<file path="src/rtl/branch_pc_unit_if.sv">
//------------------------------------------------------------------------------
// branch_pc_unit_if
//   Groups the handshake and bus signals of branch_pc_unit.
//   master : decode/branch-resolution and fetch side (drives requests and stall,
//            observes the fetch PC)
//   slave  : branch_pc_unit itself
//   Signals:
//     stall     - freezes sequential PC advance
//     br_valid  - branch-resolution request valid
//     br_ready  - unit can accept a branch request
//     br_taken  - branch condition true, sampled only on handshake
//     br_off    - branch offset (OFF_W bits)
//     br_pc     - next-PC of the branch instruction
//     pc        - current fetch PC
//     pc_valid  - pc is a valid fetch address
//     flush     - high while squashing wrong-path fetches
//     taken_cnt - saturating count of accepted taken branches
//------------------------------------------------------------------------------
interface branch_pc_unit_if #(
    parameter int WIDTH = 16,
    parameter int OFF_W = 5,
    parameter int CNT_W = 8
) ();
    logic             stall;
    logic             br_valid;
    logic             br_ready;
    logic             br_taken;
    logic [OFF_W-1:0] br_off;
    logic [WIDTH-1:0] br_pc;
    logic [WIDTH-1:0] pc;
    logic             pc_valid;
    logic             flush;
    logic [CNT_W-1:0] taken_cnt;

    modport master (
        output stall, br_valid, br_taken, br_off, br_pc,
        input  br_ready, pc, pc_valid, flush, taken_cnt
    );

    modport slave (
        input  stall, br_valid, br_taken, br_off, br_pc,
        output br_ready, pc, pc_valid, flush, taken_cnt
    );
endinterface

</file>
<file path="src/rtl/branch_pc_unit.sv">
//------------------------------------------------------------------------------
// branch_pc_unit
//   Registered program counter with branch redirect. Advances the fetch PC by
//   INSTR_BYTES per cycle, redirects to br_pc - INSTR_BYTES + ext(br_off) on an
//   accepted taken branch, then holds pc_valid low for FLUSH_CYCLES cycles
//   while flush is high. Counts accepted taken branches (saturating).
//   Ports:
//     clk   - rising-edge clock
//     rst_n - asynchronous active-low reset
//     bus   - branch_pc_unit_if.slave (request handshake, stall, fetch PC,
//             pc_valid, flush, taken_cnt)
//   All outputs are registers or decodes of the state register only.
//------------------------------------------------------------------------------
module branch_pc_unit #(
    parameter int WIDTH        = 16,
    parameter int OFF_W        = 5,
    parameter int OFF_SIGNED   = 0,
    parameter int INSTR_BYTES  = 2,
    parameter int FLUSH_CYCLES = 2,
    parameter int RESET_PC     = 0,
    parameter int CNT_W        = 8
) (
    input logic             clk,
    input logic             rst_n,
    branch_pc_unit_if.slave bus
);

    typedef enum logic [1:0] {
        S_BOOT  = 2'd0,
        S_RUN   = 2'd1,
        S_FLUSH = 2'd2
    } state_t;

    localparam logic [WIDTH-1:0] PC_RST   = WIDTH'(RESET_PC);
    localparam logic [WIDTH-1:0] PC_STEP  = WIDTH'(INSTR_BYTES);
    localparam logic [3:0]       FLUSH_LD = 4'(FLUSH_CYCLES);

    state_t           r_state;
    state_t           w_next_state;
    logic [WIDTH-1:0] r_pc;
    logic [3:0]       r_flush_cnt;
    logic [CNT_W-1:0] r_taken_cnt;

    logic             w_accept;
    logic             w_take;
    logic [WIDTH-1:0] w_off_ext;
    logic [WIDTH-1:0] w_target;

    // Acceptance depends only on state, so br_ready never needs the inputs.
    assign w_accept = (r_state == S_RUN) && bus.br_valid;
    assign w_take   = w_accept && bus.br_taken;

    always_comb begin
        if (OFF_SIGNED != 0) begin
            w_off_ext = WIDTH'($signed(bus.br_off));
        end else begin
            w_off_ext = WIDTH'(bus.br_off);
        end
    end

    // br_pc already points past the branch; back it off to the branch itself.
    assign w_target = bus.br_pc - PC_STEP + w_off_ext;

    //--------------------------------------------------------------------------
    // State register
    //--------------------------------------------------------------------------
    always_ff @(posedge clk or negedge rst_n) begin
        if (!rst_n) begin
            r_state <= S_BOOT;
        end else begin
            r_state <= w_next_state;
        end
    end

    //--------------------------------------------------------------------------
    // Next-state logic
    //--------------------------------------------------------------------------
    always_comb begin
        w_next_state = r_state;
        case (r_state)
            S_BOOT: begin
                w_next_state = S_RUN;
            end
            S_RUN: begin
                if (w_take && (FLUSH_CYCLES > 0)) begin
                    w_next_state = S_FLUSH;
                end
            end
            S_FLUSH: begin
                // <= 1 so a stray zero count can never wedge the unit.
                if (r_flush_cnt <= 4'd1) begin
                    w_next_state = S_RUN;
                end
            end
            default: begin
                w_next_state = S_BOOT;
            end
        endcase
    end

    //--------------------------------------------------------------------------
    // Output decode (state only)
    //--------------------------------------------------------------------------
    always_comb begin
        bus.br_ready = 1'b0;
        bus.pc_valid = 1'b0;
        bus.flush    = 1'b0;
        case (r_state)
            S_RUN: begin
                bus.br_ready = 1'b1;
                bus.pc_valid = 1'b1;
            end
            S_FLUSH: begin
                bus.flush = 1'b1;
            end
            default: begin
                bus.br_ready = 1'b0;
                bus.pc_valid = 1'b0;
                bus.flush    = 1'b0;
            end
        endcase
    end

    assign bus.pc        = r_pc;
    assign bus.taken_cnt = r_taken_cnt;

    //--------------------------------------------------------------------------
    // PC, flush counter and taken-branch counter
    //--------------------------------------------------------------------------
    always_ff @(posedge clk or negedge rst_n) begin
        if (!rst_n) begin
            r_pc        <= PC_RST;
            r_flush_cnt <= '0;
            r_taken_cnt <= '0;
        end else begin
            case (r_state)
                S_RUN: begin
                    if (w_take) begin
                        // Redirect wins over stall.
                        r_pc <= w_target;
                        if (r_taken_cnt != '1) begin
                            r_taken_cnt <= r_taken_cnt + 1'b1;
                        end
                        if (FLUSH_CYCLES > 0) begin
                            r_flush_cnt <= FLUSH_LD;
                        end
                    end else if (!bus.stall) begin
                        r_pc <= r_pc + PC_STEP;
                    end
                end
                S_FLUSH: begin
                    // PC parks on the target; countdown ignores stall.
                    if (r_flush_cnt != '0) begin
                        r_flush_cnt <= r_flush_cnt - 4'd1;
                    end
                end
                default: begin
                    r_pc <= r_pc;
                end
            endcase
        end
    end

endmodule

</file>
<file path="src/flat_wrapper.sv">
// flat-port wrapper written by rule: the top's interface ports become plain ports
module branch_pc_unit_flat 
#(
    parameter int WIDTH        = 16,
    parameter int OFF_W        = 5,
    parameter int OFF_SIGNED   = 0,
    parameter int INSTR_BYTES  = 2,
    parameter int FLUSH_CYCLES = 2,
    parameter int RESET_PC     = 0,
    parameter int CNT_W        = 8
)
  (clk, rst_n, bus_stall, bus_br_valid, bus_br_taken, bus_br_off, bus_br_pc, bus_br_ready, bus_pc, bus_pc_valid, bus_flush, bus_taken_cnt);
  branch_pc_unit_if #(.WIDTH(WIDTH), .OFF_W(OFF_W), .CNT_W(CNT_W)) bus_i ();
  input logic clk;
  input logic rst_n;
  input wire logic [$bits(bus_i.stall)-1:0] bus_stall;
  input wire logic [$bits(bus_i.br_valid)-1:0] bus_br_valid;
  input wire logic [$bits(bus_i.br_taken)-1:0] bus_br_taken;
  input wire logic [$bits(bus_i.br_off)-1:0] bus_br_off;
  input wire logic [$bits(bus_i.br_pc)-1:0] bus_br_pc;
  output wire logic [$bits(bus_i.br_ready)-1:0] bus_br_ready;
  output wire logic [$bits(bus_i.pc)-1:0] bus_pc;
  output wire logic [$bits(bus_i.pc_valid)-1:0] bus_pc_valid;
  output wire logic [$bits(bus_i.flush)-1:0] bus_flush;
  output wire logic [$bits(bus_i.taken_cnt)-1:0] bus_taken_cnt;
  assign bus_i.stall = bus_stall;
  assign bus_i.br_valid = bus_br_valid;
  assign bus_i.br_taken = bus_br_taken;
  assign bus_i.br_off = bus_br_off;
  assign bus_i.br_pc = bus_br_pc;
  assign bus_br_ready = bus_i.br_ready;
  assign bus_pc = bus_i.pc;
  assign bus_pc_valid = bus_i.pc_valid;
  assign bus_flush = bus_i.flush;
  assign bus_taken_cnt = bus_i.taken_cnt;
  branch_pc_unit #(.WIDTH(WIDTH), .OFF_W(OFF_W), .OFF_SIGNED(OFF_SIGNED), .INSTR_BYTES(INSTR_BYTES), .FLUSH_CYCLES(FLUSH_CYCLES), .RESET_PC(RESET_PC), .CNT_W(CNT_W)) u_core (.clk(clk), .rst_n(rst_n), .bus(bus_i));
endmodule
</file>
<file path="config.mk">
export PLATFORM = asap7
export DESIGN_NAME = branch_pc_unit_flat
export DESIGN_NICKNAME = d
export VERILOG_FILES = /design/src/rtl/branch_pc_unit_if.sv /design/src/rtl/branch_pc_unit.sv /design/src/flat_wrapper.sv
export SDC_FILE = /design/constraint.sdc
export NUM_CORES = 1
export LEC_CHECK = 0
export BUFFER_PORTS_ARGS = -buffer_cell BUFx2_ASAP7_75t_R
export CORE_AREA = 1.2 1.2 10.8 8.2
export CORNER = TC
export CTS_CLUSTER_DIAMETER = 40
export DETAILED_ROUTE_END_ITERATION = 6
export DIE_AREA = 0 0 12 9.4
export MAX_ROUTING_LAYER = M5
export PLACE_DENSITY = 0.86
export SETUP_SLACK_MARGIN = 10.0
export SYNTH_ARGS = -nofsm -noshare
export SYNTH_HDL_FRONTEND = slang
export SYNTH_SLANG_ARGS = --single-unit
</file>
<file path="constraint.sdc">
# times in ps, capacitances in fF
create_clock -name clk -period 970 [get_ports clk]
set_input_delay 48.5 -clock clk [delete_from_list [all_inputs] [get_ports clk]]
set_output_delay 48.5 -clock clk [all_outputs]
set_load 2 [all_outputs]
</file>
==> results by group, run 1 <==
Timing
  • RSZ-0062 raised after global routing: false
  • Pins Over Slew Limit: 0
  • Minimum clock period: 386 ps
  • Worst slew pin tran: 189 ps
  • Slew HR: 40.8%
  • Final Skew: 4.18 ps
  • Final hold slack: 17.3 ps
  • Final setup violation count: 0
  • Max Fclk: 2.59 GHz
  • Setup TNS: 0 ps
  • Final Hold Vio Count: 0
  • Final Cycle Share: 39.8%

Clock network
  • CTS tree: built
  • Max Root-Sink Buffers: 2
  • Cts hold-fix bufs: 0
  • Clock Pin Slew Worst Setup and Hold Paths: 26 ps
  • Post-CTS Setup Bufs: 0
  • Post-CTS sizing: 0
  • Clk Latency, worst-skew pair: 49 ps
  • CTS HTree Levels: 2
  • TritonCTS sink count: 30
  • CTS buffer count: 5
  • Clock root buffer: BUFx2

Global route
  • First-pass GRT wire length: 1220 um
  • Total GRT Usage: 10.4%
  • Gr ovfl total: 0
  • Vias in the first global route: 2785
  • Pin count of the biggest net entering global routing: 31

Floorplan
  • DIE AREA: 113 sq um
  • Starting density of the core: 60.1%
  • Row count: 25
  • Core Area: 64.5 sq um
  • Height of the die: 9.40 um
  • Die Wd: 12 um
  • IO Count: 53

Yosys
  • Synthesized instance count: 309
  • Ys Warns: 1
  • Mapped cell area: 38.8 sq um
  • Synth Register Bits: 30
  • Seq/Total Area, Yosys: 29.3%
  • Yosys cell types: 33
  • Post-Synthesis Mean Instance Area: 0.126 sq um

Place
  • Gp weighted congestion: 0.595
  • Port bufs: 52
  • DP HPWL: 595 um

Pwr
  • Max VDD drop: 1630 uV
  • Pwr dens: 4450 nW/um^2
  • Leak: 30.8 nW
  • Overall power: 0.200 mW

Detailed routing
  • Routed WL: 729 um
  • Drt drc: 0
  • M3 wire length: 352 um
  • DR WL M4: 63 um
  • Via Count: 2941
  • WL M2: 286 um
  • Final antenna-violating net count: 0
  • DR vias/cell: 6.79
  • Initial DRC count: 36
  • Wire length per cell: 1.68 um
  • Count of TritonRoute iterations in the first routing pass: 2

Critical path
  • CP startpoint kind: register
  • Crit-path max FO: 21
  • Data arrival, critical path: 422 ps
  • CP required: 1006 ps
  • Crit end category: register
  • Kind of critical path: register to register

Cells and area
  • Final-stage net count: 411
  • ANT cells: 0
  • Share of cells above drive strength 1: 36.6%
  • Layout area overhead: 15.8%

Outcome
  • Outcome: completed

Job
  • Number of max-cap violations: 0

Min path
  • Worst min path class: primary input to asynchronous set/reset pin
[routing by layer]
layer	part of all wire [%]	GRT usage (%)
M7	0	-
M6	0	-
M5	3.6	2.38
M4	8.6	1.70
M3	48	15.9
M2	39	18.8
[cell type report]
class	count	area, sq um
clock buffer	6	0.539
fill	373	19.6
inverter	46	2.01
multi-input combinational	219	24.4
sequential	30	11.4
tap	50	1.46
tie	30	1.31
timing repair buffer	52	3.79
[worst paths after layout]
check,from,to,slack [ps],cells past startpoint
worst min-delay path,rst_n,u_core.bus.pc[15],17,1
worst min register to register,u_core.r_flush_cnt[3],u_core.r_flush_cnt[3],64,1
max in group asynchronous,rst_n,u_core.bus.pc[8],923,1
worst max-delay path,u_core.r_state[0],u_core.bus.taken_cnt[3],584,7
worst max register to register,u_core.r_state[0],u_core.bus.taken_cnt[3],584,7
min in group clk,bus_br_taken,u_core.r_state[0],38,3
[power breakdown]
part / switching, mW / internal, mW
combinational: 0.0525 / 0.0566
sequential: 0.0157 / 0.0552
clock: 0.0111 / 0.00868
[worst max-delay path, cell delays in order, from the launching register on]
cell,delay (ps)
DFFASRHQNx1,83
INVx1,22
AND2x2,32
AND3x1,93
NAND2x1,42
OR3x1,44
OR2x2,27
XNOR2x2,28
[state kept, by name, summed over array words and instances (netlist names)]
signal and flops:
u_core.bus.pc 16, u_core.r_flush_cnt 4, u_core.bus.taken_cnt 8, u_core.r_state 2
[per-stage QoR]
stage               utilization [%]  worst slack (ps)  instances  instance area [sq um]
floorplan                         -               609        338                   40.1
global placement               68.7               597        427                   44.4
detailed placement             68.7               587        427                   44.4
CTS                            69.6               585        433                   44.9
global route                   69.6               570        433                   44.9
finish                         69.6               584        433                   44.9
[placed cells by master (no fill, tap or decap), types with 2 or more instances in the layout]
cell type,count
AND2x2,17
AND3x1,15
AND4x1,5
AND5x1,2
AO21x1,21
AO221x1,2
AO32x1,4
AOI211x1,3
AOI21x1,4
BUFx2,57
DFFASRHQNx1,30
INVx1,46
NAND2x1,15
NOR2x1,13
OA211x2,3
OA21x2,13
OAI21x1,12
OR2x2,7
OR3x1,24
OR4x1,8
OR5x1,4
TIEHIx1,30
XNOR2x1,2
XNOR2x2,28
XOR2x2,9
[Yosys cell counts]
cell type	n	area, sq um
XNOR2x1	2	0.350
OA21x2	13	1.33
OR3x1	24	2.10
AND4x1	5	0.510
AND3x1	15	1.31
AO221x1	2	0.292
OR5x1	4	0.467
OA33x2	1	0.146
BUFx2	13	0.948
OR4x1	8	0.816
AND2x2	17	1.49
FAx1	1	0.204
NAND2x1	15	1.31
OA211x2	3	0.350
XOR2x2	9	1.44
AO31x2	1	0.233
OAI21x1	12	1.40
AO32x1	4	0.467
OA22x2	1	0.146
INVx1	46	2.01
AO211x2	1	0.233
AOI211x1	3	0.525
DFFASRHQNx1	30	11.4
AO21x1	21	1.84
NOR2x1	13	1.14
AND5x1	2	0.233
AOI21x1	4	0.467
OA31x2	1	0.219
TIEHIx1	1	0.0437
OR2x2	7	0.612
NAND3x1	1	0.160
XNOR2x2	28	4.49
AO22x1	1	0.131
[cells by family after synthesis]
kind of cell	after synthesis	share of synthesized area (%)
buf+inv	59	7.63
compound gates	68	20.0
other cells	1	0.113
simple gates	111	26.2
flops	30	29.3
fa+ha+maj	1	0.526
xor+xnor	39	16.2
(Power assumes the default switching activity.)
==> run 2: changes to the inputs <==
--- a/config.mk
+++ b/config.mk
@@ -6,13 +6,13 @@
 export NUM_CORES = 1
 export LEC_CHECK = 0
 export BUFFER_PORTS_ARGS = -buffer_cell BUFx2_ASAP7_75t_R
-export CORE_AREA = 1.2 1.2 10.8 8.2
+export CORE_AREA = 1.2 1.2 11.7 8.8
 export CORNER = TC
 export CTS_CLUSTER_DIAMETER = 40
 export DETAILED_ROUTE_END_ITERATION = 6
-export DIE_AREA = 0 0 12 9.4
+export DIE_AREA = 0 0 12.9 10
 export MAX_ROUTING_LAYER = M5
-export PLACE_DENSITY = 0.86
+export PLACE_DENSITY = 0.77
 export SETUP_SLACK_MARGIN = 10.0
 export SYNTH_ARGS = -nofsm -noshare
 export SYNTH_HDL_FRONTEND = slang
==> constraint.sdc (replaced) <==
# times in ps, capacitances in fF
create_clock -name clk -period 330 [get_ports clk]
set_input_delay 16.5 -clock clk [delete_from_list [all_inputs] [get_ports clk]]
set_output_delay 16.5 -clock clk [all_outputs]
set_load 2 [all_outputs]
==> run 2 against run 1 <==
Compared with the run above:
- critical path depth unchanged
- count of clock-buffer cells in the layout is 1 higher
- clock power grew to 3.9 times the previous value
- highest routed layer unchanged
- clock skew rose by 0.089 ps
- combinational power increased to 3.3 times the previous value
==> results by group, run 2 (synthesis results as in run 1) <==
Outcome
  • Outcome: completed

Detailed routing
  • Drt drc: 0 (unchanged)
  • Top sig layer: M5
  • Final antenna-violating net count: 0 (unchanged)
  • DR WL M4: 76 um (+21%)
  • Routed WL: 786 um (+7.8%)
  • Wire length per cell: 1.70 um (+1.1%)
  • M3 wire length: 352 um (unchanged)
  • Via Count: 3105 (+5.6%)
  • WL M2: 323 um (+13%)
  • DR vias/cell: 6.72 (-1.1%)
  • Initial DRC count: 75 (+110%)
  • Count of TritonRoute iterations in the first routing pass: 4 (+2)

Clock network
  • Post-CTS sizing: 0 (unchanged)
  • CTS tree: built
  • Clk Latency, worst-skew pair: 50 ps (about the same)
  • CTS HTree Levels: 2 (unchanged)
  • Max Root-Sink Buffers: 2 (unchanged)
  • Clock Pin Slew Worst Setup and Hold Paths: 30 ps (+3 ps)
  • CTS buffer count: 5 (unchanged)
  • TritonCTS sink count: 30 (unchanged)
  • Clock root buffer: BUFx2

Floorplan
  • Die Wd: 12.9 um (+7.5%)
  • Core Area: 76.0 sq um (+18%)
  • Height of the die: 10 um (+6.4%)
  • Starting density of the core: 51.0% (-9.1 points)
  • IO Count: 53 (unchanged)
  • DIE AREA: 129 sq um (+14%)
  • Row count: 27 (+8.0%)

Min path
  • Hold EP: u_core.r_state[0]
  • Worst min path class: primary input to register
  • Hold path cells: 3
  • Hold_sp: bus_br_taken

Pwr
  • Sw frac: 38.1% (-1.5 points)
  • Clock power share: 12.0% (+2.1 points)
  • Pwr dens: 13600 nW/um^2 (+210%)
  • Reg power frac: 31.4% (-4.1 points)
  • Leak: 34.4 nW (+12%)
  • Max VDD drop: 5530 uV (+240%)
  • Sw Pwr: 0.246 mW (+210%)
  • Internal power: 0.399 mW (+230%)
  • Comb power frac: 56.6% (+2.0 points)

Place
  • Port bufs: 52 (unchanged)
  • DP HPWL: 643 um (+8.1%)
  • Dpl ws: 0.0452 ps (-587 ps)
  • Area after DPL: 45.8 sq um (+3.4%)
  • Gp weighted congestion: 0.613 (+3.0%)

Global route
  • Vias in the first global route: 2836 (+1.8%)
  • Gr ovfl total: 0 (unchanged)
  • Pin count of the biggest net entering global routing: 23 (-26%)
  • Total GRT Usage: 9.92% (-0.47 points)
  • First-pass GRT wire length: 1300 um (+6.1%)

Timing
  • Worst slew pin tran: 95.6 ps (-93.8 ps)
  • Final worst setup slack: 6.41 ps (-578 ps)
  • RSZ-0062 raised after global routing: true
  • Pins Over Slew Limit: 0 (unchanged)
  • Max Fclk: 3.09 GHz (+19%)
  • Final Cycle Share: 98.1% (+58 points)
  • Final Hold Vio Count: 0 (unchanged)
  • Minimum clock period: 324 ps (-62.0 ps)
  • Slew HR: 70.1% (+29 points)
  • Setup TNS: 0 ps (unchanged)
  • Final setup violation count: 0 (unchanged)
  • Final Skew: 4.27 ps (+0.0893 ps)

Cells and area
  • Design area: 47.4 sq um (+5.5%)
  • Fillers: 417 (+12%)
  • Final-stage net count: 435 (+5.8%)
  • ANT cells: 0 (unchanged)
  • Commonest non-fill, non-tap cell in the layout: BUFx2
  • Layout area overhead: 22.1%
  • Most frequent cells in the layout: 60 x BUFx2, 46 x INVx1, 30 x DFFASRHQNx1, 30 x TIEHIx1, 28 x XNOR2x2
  • Share of cells above drive strength 1: 40.4% (+3.9 points)
  • Max FFs per register: 16 (unchanged)

Critical path
  • Crit end category: register
  • Cells on worst reg2reg path: 7 (unchanged)
  • Slowest Stage Delay on Critical Path: 66 ps (-28 ps)
  • Register-to-register setup slack: 6 ps (-578 ps)
  • CP cell instances: OR4x1 > OR5x1 > OR3x1 > OR3x1 > XNOR2x1 > AO21x1 > OR4x1
  • Kind of critical path: register to register
  • Crit-path max FO: 4 (-81%)
  • Crit path max-delay cell type: DFFASRHQNx1
  • Reg-to-Reg End: u_core.bus.pc[13]
  • CP required: 374 ps (-632 ps)
  • Data arrival, critical path: 368 ps (-54 ps)
  • CP startpoint kind: register
  • Reg2reg start: u_core.bus.pc[4]

Job
  • Number of max-cap violations: 0 (unchanged)
run 2: changes by cell type in the layout (fill, tap and decap cells not counted):
cell,change
BUFx10,+2
BUFx2,+3
BUFx3,+20
BUFx6f,+1
BUFx8,-1
run 2: area by class of cell:
class	count	area [sq um]	area share, %
multi-input cells	219	24.4	51.5
flip-flops and latches	30	11.4	24.0
repair buffers	76	5.90	12.5
inverters	46	2.01	4.25
well taps	54	1.57	3.33
tie cells	30	1.31	2.77
clock buffers	7	0.773	1.63
run 2: worst max-delay path by stage:
stage               cells after the start             start  slack (ps)                end
CTS                                     7  u_core.bus.pc[4]           8  u_core.bus.pc[13]
global route                            7  u_core.bus.pc[4]           2  u_core.bus.pc[13]
global placement                       11      bus_br_pc[1]           5  u_core.bus.pc[13]
finish                                  7  u_core.bus.pc[4]           6  u_core.bus.pc[13]
detailed placement                      7  u_core.bus.pc[2]        0.05  u_core.bus.pc[13]
floorplan                               7  u_core.bus.pc[2]         -23  u_core.bus.pc[13]
run 2: power by group through the flow:
stage	logic [mW]	registers, mW	clock network [mW]
final	0.365	0.203	0.0772
after global routing	0.385	0.207	0.0814
after CTS	0.365	0.203	0.0773
after detailed placement	0.351	0.208	0
after global placement	0.348	0.205	0
after floorplan	0.250	0.206	0
run 2: critical path, delay by kind of cell (launching register included):
| family | cells | cell delay (ps) |
|---|---|---|
| and+or+nand+nor | 5 | 204 |
| xor gates and xnor gates | 1 | 26 |
| AOI/OAI and AO/OA | 1 | 22 |
| DFF | 1 | 66 |
run 2: per-layer routing:
layer	track usage, %	vias up
M1	-	1206
M2	19.1	1684
M3	13.9	185
M4	1.71	30
M5	2.59	0
M6	-	0
M7	-	-
run 2: per-stage QoR:
| step | util, % | instances | power (mW) | hold slack [ps] |
|---|---|---|---|---|
| after floorplan | - | 338 | 0.455 | -4.66 |
| after global placement | 60.3 | 446 | 0.553 | 43.9 |
| after detailed placement | 60.3 | 446 | 0.559 | 43.1 |
| after CTS | 62.2 | 461 | 0.645 | 2.08 |
| after global routing | 62.3 | 462 | 0.673 | 0.336 |
| final | 62.3 | 462 | 0.646 | 3.75 |
run 2: repair_timing:
action	in CTS	in global routing
hold buffers	3	0
pin swaps	4	0
hold endpoints to repair	30	0
setup buffers	5	1
setup endpoints to repair	3	2
==> run 3: changes to the inputs <==
--- a/config.mk
+++ b/config.mk
@@ -11,8 +11,10 @@
 export CTS_CLUSTER_DIAMETER = 40
 export DETAILED_ROUTE_END_ITERATION = 6
 export DIE_AREA = 0 0 12.9 10
+export GPL_TIMING_DRIVEN = 0
 export MAX_ROUTING_LAYER = M5
 export PLACE_DENSITY = 0.77
+export RECOVER_POWER = 25
 export SETUP_SLACK_MARGIN = 10.0
 export SYNTH_ARGS = -nofsm -noshare
 export SYNTH_HDL_FRONTEND = slang
==> run 3 against run 2 <==
Compared with the run above:
- the flow now finishes with violations (hold timing, setup timing)
- clock power shrank 17%
- largest power group unchanged
- sequential power is essentially flat
- critical path type unchanged
- die area is the same
- combinational power shrank 4%
- utilization shrank 1.1 points
==> results by group, run 3 (synthesis results as in run 1) <==
Critical path
  • Data arrival, critical path: 381 ps (+13 ps)
  • CP required: 375 ps (about the same)
  • Slowest Stage Delay on Critical Path: 66 ps (about the same)
  • Crit end category: register
  • Critical path endpoint: u_core.bus.pc[13]
  • Kind of critical path: register to register
  • Crit-path max FO: 3 (-1)
  • Register-to-register setup slack: -6 ps (-12 ps)
  • Cells on worst reg2reg path: 7 (unchanged)
  • Reg2reg start: u_core.bus.pc[4]
  • Critical Path Source: u_core.bus.pc[4]
  • CP cell instances: OR4x1 > OR5x1 > OR3x1 > OR3x1 > XNOR2x1 > AO21x1 > OR4x1
  • CP startpoint kind: register
  • Crit path max-delay cell type: DFFASRHQNx1
  • Reg-to-Reg End: u_core.bus.pc[13]

Detailed routing
  • Final antenna-violating net count: 0 (unchanged)
  • Count of TritonRoute iterations in the first routing pass: 4 (unchanged)
  • Initial DRC count: 36 (-52%)
  • Routed WL: 759 um (-3.4%)
  • Wire length per cell: 1.66 um (-2.2%)
  • Drt drc: 0 (unchanged)
  • DR vias/cell: 6.60 (-1.8%)
  • Via Count: 3009 (-3.1%)

Place
  • Dpl ws: -44.0 ps (-44.1 ps)
  • Gp weighted congestion: 0.625 (+1.9%)
  • Port bufs: 46 (-12%)
  • DP HPWL: 607 um (-5.6%)

Pwr
  • Pwr dens: 13300 nW/um^2 (-2.7%)
  • Clock power share: 10.3% (-1.7 points)
  • Sw frac: 39.3% (+1.2 points)
  • Reg power frac: 32.9% (+1.5 points)
  • Comb power frac: 56.8% (+0.2 points)
  • Internal power: 0.375 mW (-6.2%)
  • Leak: 33.0 nW (-4.1%)
  • Sw Pwr: 0.243 mW (-1.5%)
  • Max VDD drop: 5240 uV (-5.2%)

Global route
  • Total GRT Usage: 9.55% (-0.37 points)
  • First-pass GRT wire length: 1260 um (-2.8%)
  • Vias in the first global route: 2754 (-2.9%)
  • Gr ovfl total: 0 (unchanged)
  • Pin count of the biggest net entering global routing: 31 (+35%)

Timing
  • Pins Over Slew Limit: 0 (unchanged)
  • Final setup violation count: 2 (+2)
  • Final Skew: 4.14 ps (-0.130 ps)
  • Slew HR: 58.4% (-12 points)
  • Setup TNS: -8.73 ps (-8.73 ps)
  • Max Fclk: 2.98 GHz (-3.6%)
  • Final Hold Vio Count: 1 (+1)
  • Final worst setup slack: -5.53 ps (-11.9 ps)
  • Final Cycle Share: 102% (+3.6 points)
  • Final hold slack: -0.276 ps (-4.03 ps)
  • RSZ-0062 raised after global routing: true
  • Minimum clock period: 336 ps (+11.9 ps)
  • Worst slew pin tran: 133 ps (+37.7 ps)

Cells and area
  • Layout area overhead: 20.0%
  • Most frequent cells in the layout: 64 x BUFx2, 46 x INVx1, 30 x DFFASRHQNx1, 30 x TIEHIx1, 28 x XNOR2x2
  • Max FFs per register: 16 (unchanged)
  • ANT cells: 0 (unchanged)
  • Final-stage net count: 429 (-1.4%)
  • Share of cells above drive strength 1: 39.6% (-0.89 points)
  • Commonest non-fill, non-tap cell in the layout: BUFx2
  • Fillers: 423 (+1.4%)

Floorplan
  • Height of the die: 10 um (unchanged)
  • DIE AREA: 129 sq um (unchanged)
  • Starting density of the core: 51.0% (unchanged)
  • IO Count: 53 (unchanged)
  • Core Area: 76.0 sq um (unchanged)
  • Row count: 27 (unchanged)
  • Die Wd: 12.9 um (unchanged)

Clock network
  • Clock Pin Slew Worst Setup and Hold Paths: 29 ps (about the same)
  • Max Root-Sink Buffers: 2 (unchanged)
  • CTS buffer count: 5 (unchanged)
  • Clock root buffer: BUFx2
  • TritonCTS sink count: 30 (unchanged)
  • CTS tree: built
  • Clk Latency, worst-skew pair: 50 ps (about the same)
  • CTS HTree Levels: 2 (unchanged)

Outcome
  • Failing checks: hold timing, setup timing
  • Outcome: complete, but fails checks

Min path
  • Worst min path class: primary input to asynchronous set/reset pin

Job
  • Number of max-cap violations: 0 (unchanged)
run 3: worst min-delay path by stage:
stage,end,slack (ps),cells past startpoint,startpoint
floorplan,u_core.bus.pc[0],-5,0,rst_n
detailed placement,u_core.bus.taken_cnt[3],44,1,rst_n
global placement,u_core.bus.taken_cnt[3],44,1,rst_n
global route,u_core.r_state[0],2,3,bus_br_taken
CTS,u_core.bus.taken_cnt[3],0.6,2,rst_n
finish,u_core.bus.taken_cnt[3],-0.3,2,rst_n
run 3: power groups by stage:
stage                     logic, mW  clock network, mW  registers (mW)
final                         0.351             0.0637           0.203
after global routing          0.369             0.0679           0.207
after CTS                     0.343             0.0645           0.203
after detailed placement      0.326                  0           0.211
after global placement        0.323                  0           0.211
after floorplan               0.250                  0           0.206
run 3: repair_timing:
item	CTS	global route
hold buffers	1	0
endpoints found under the setup margin	5	7
resized for setup	0	1
setup buffers	7	3
pin swaps	5	6
endpoints found under the hold margin	30	0
run 3: per-stage QoR:
step           total power, mW  cells  hold slack [ps]  utilization, %  cell area, sq um
2_1_floorplan            0.455    338            -4.66               -              40.1
3_3_place_gp             0.534    438             44.2            59.2              45.0
3_5_place_dp             0.537    438             44.4            59.2              45.0
4_1_cts                  0.611    453            0.621            60.9              46.3
5_1_grt                  0.644    456             1.51            61.3              46.6
6_report                 0.617    456           -0.276            61.3              46.6
run 3: layer usage:
layer | routed length, um | track usage, %
M3 | 331 | 13.5
M5 | 33 | 2.55
M7 | 0 | -
M4 | 63 | 1.71
M2 | 330 | 18.1
M6 | 0 | -
run 3: area by class of cell:
| cell class | count | area, sq um | area share, % |
|---|---|---|---|
| Buffer | 13 | 0.962 | 2.07 |
| Clock buffer | 6 | 0.539 | 1.16 |
| Clock inverter | 1 | 0.0729 | 0.157 |
| Inverter | 46 | 2.01 | 4.32 |
| Multi-Input combinational cell | 219 | 24.4 | 52.4 |
| Sequential cell | 30 | 11.4 | 24.4 |
| Tap cell | 54 | 1.57 | 3.38 |
| Tie cell | 30 | 1.31 | 2.82 |
| Timing Repair Buffer | 57 | 4.30 | 9.24 |
run 3: worst max-delay path, delay by kind of cell, from the launching register on:
family | cells | cell delay (ps)
compound gates | 1 | 22
xor+xnor | 1 | 28
simple gates | 5 | 213
flops | 1 | 66
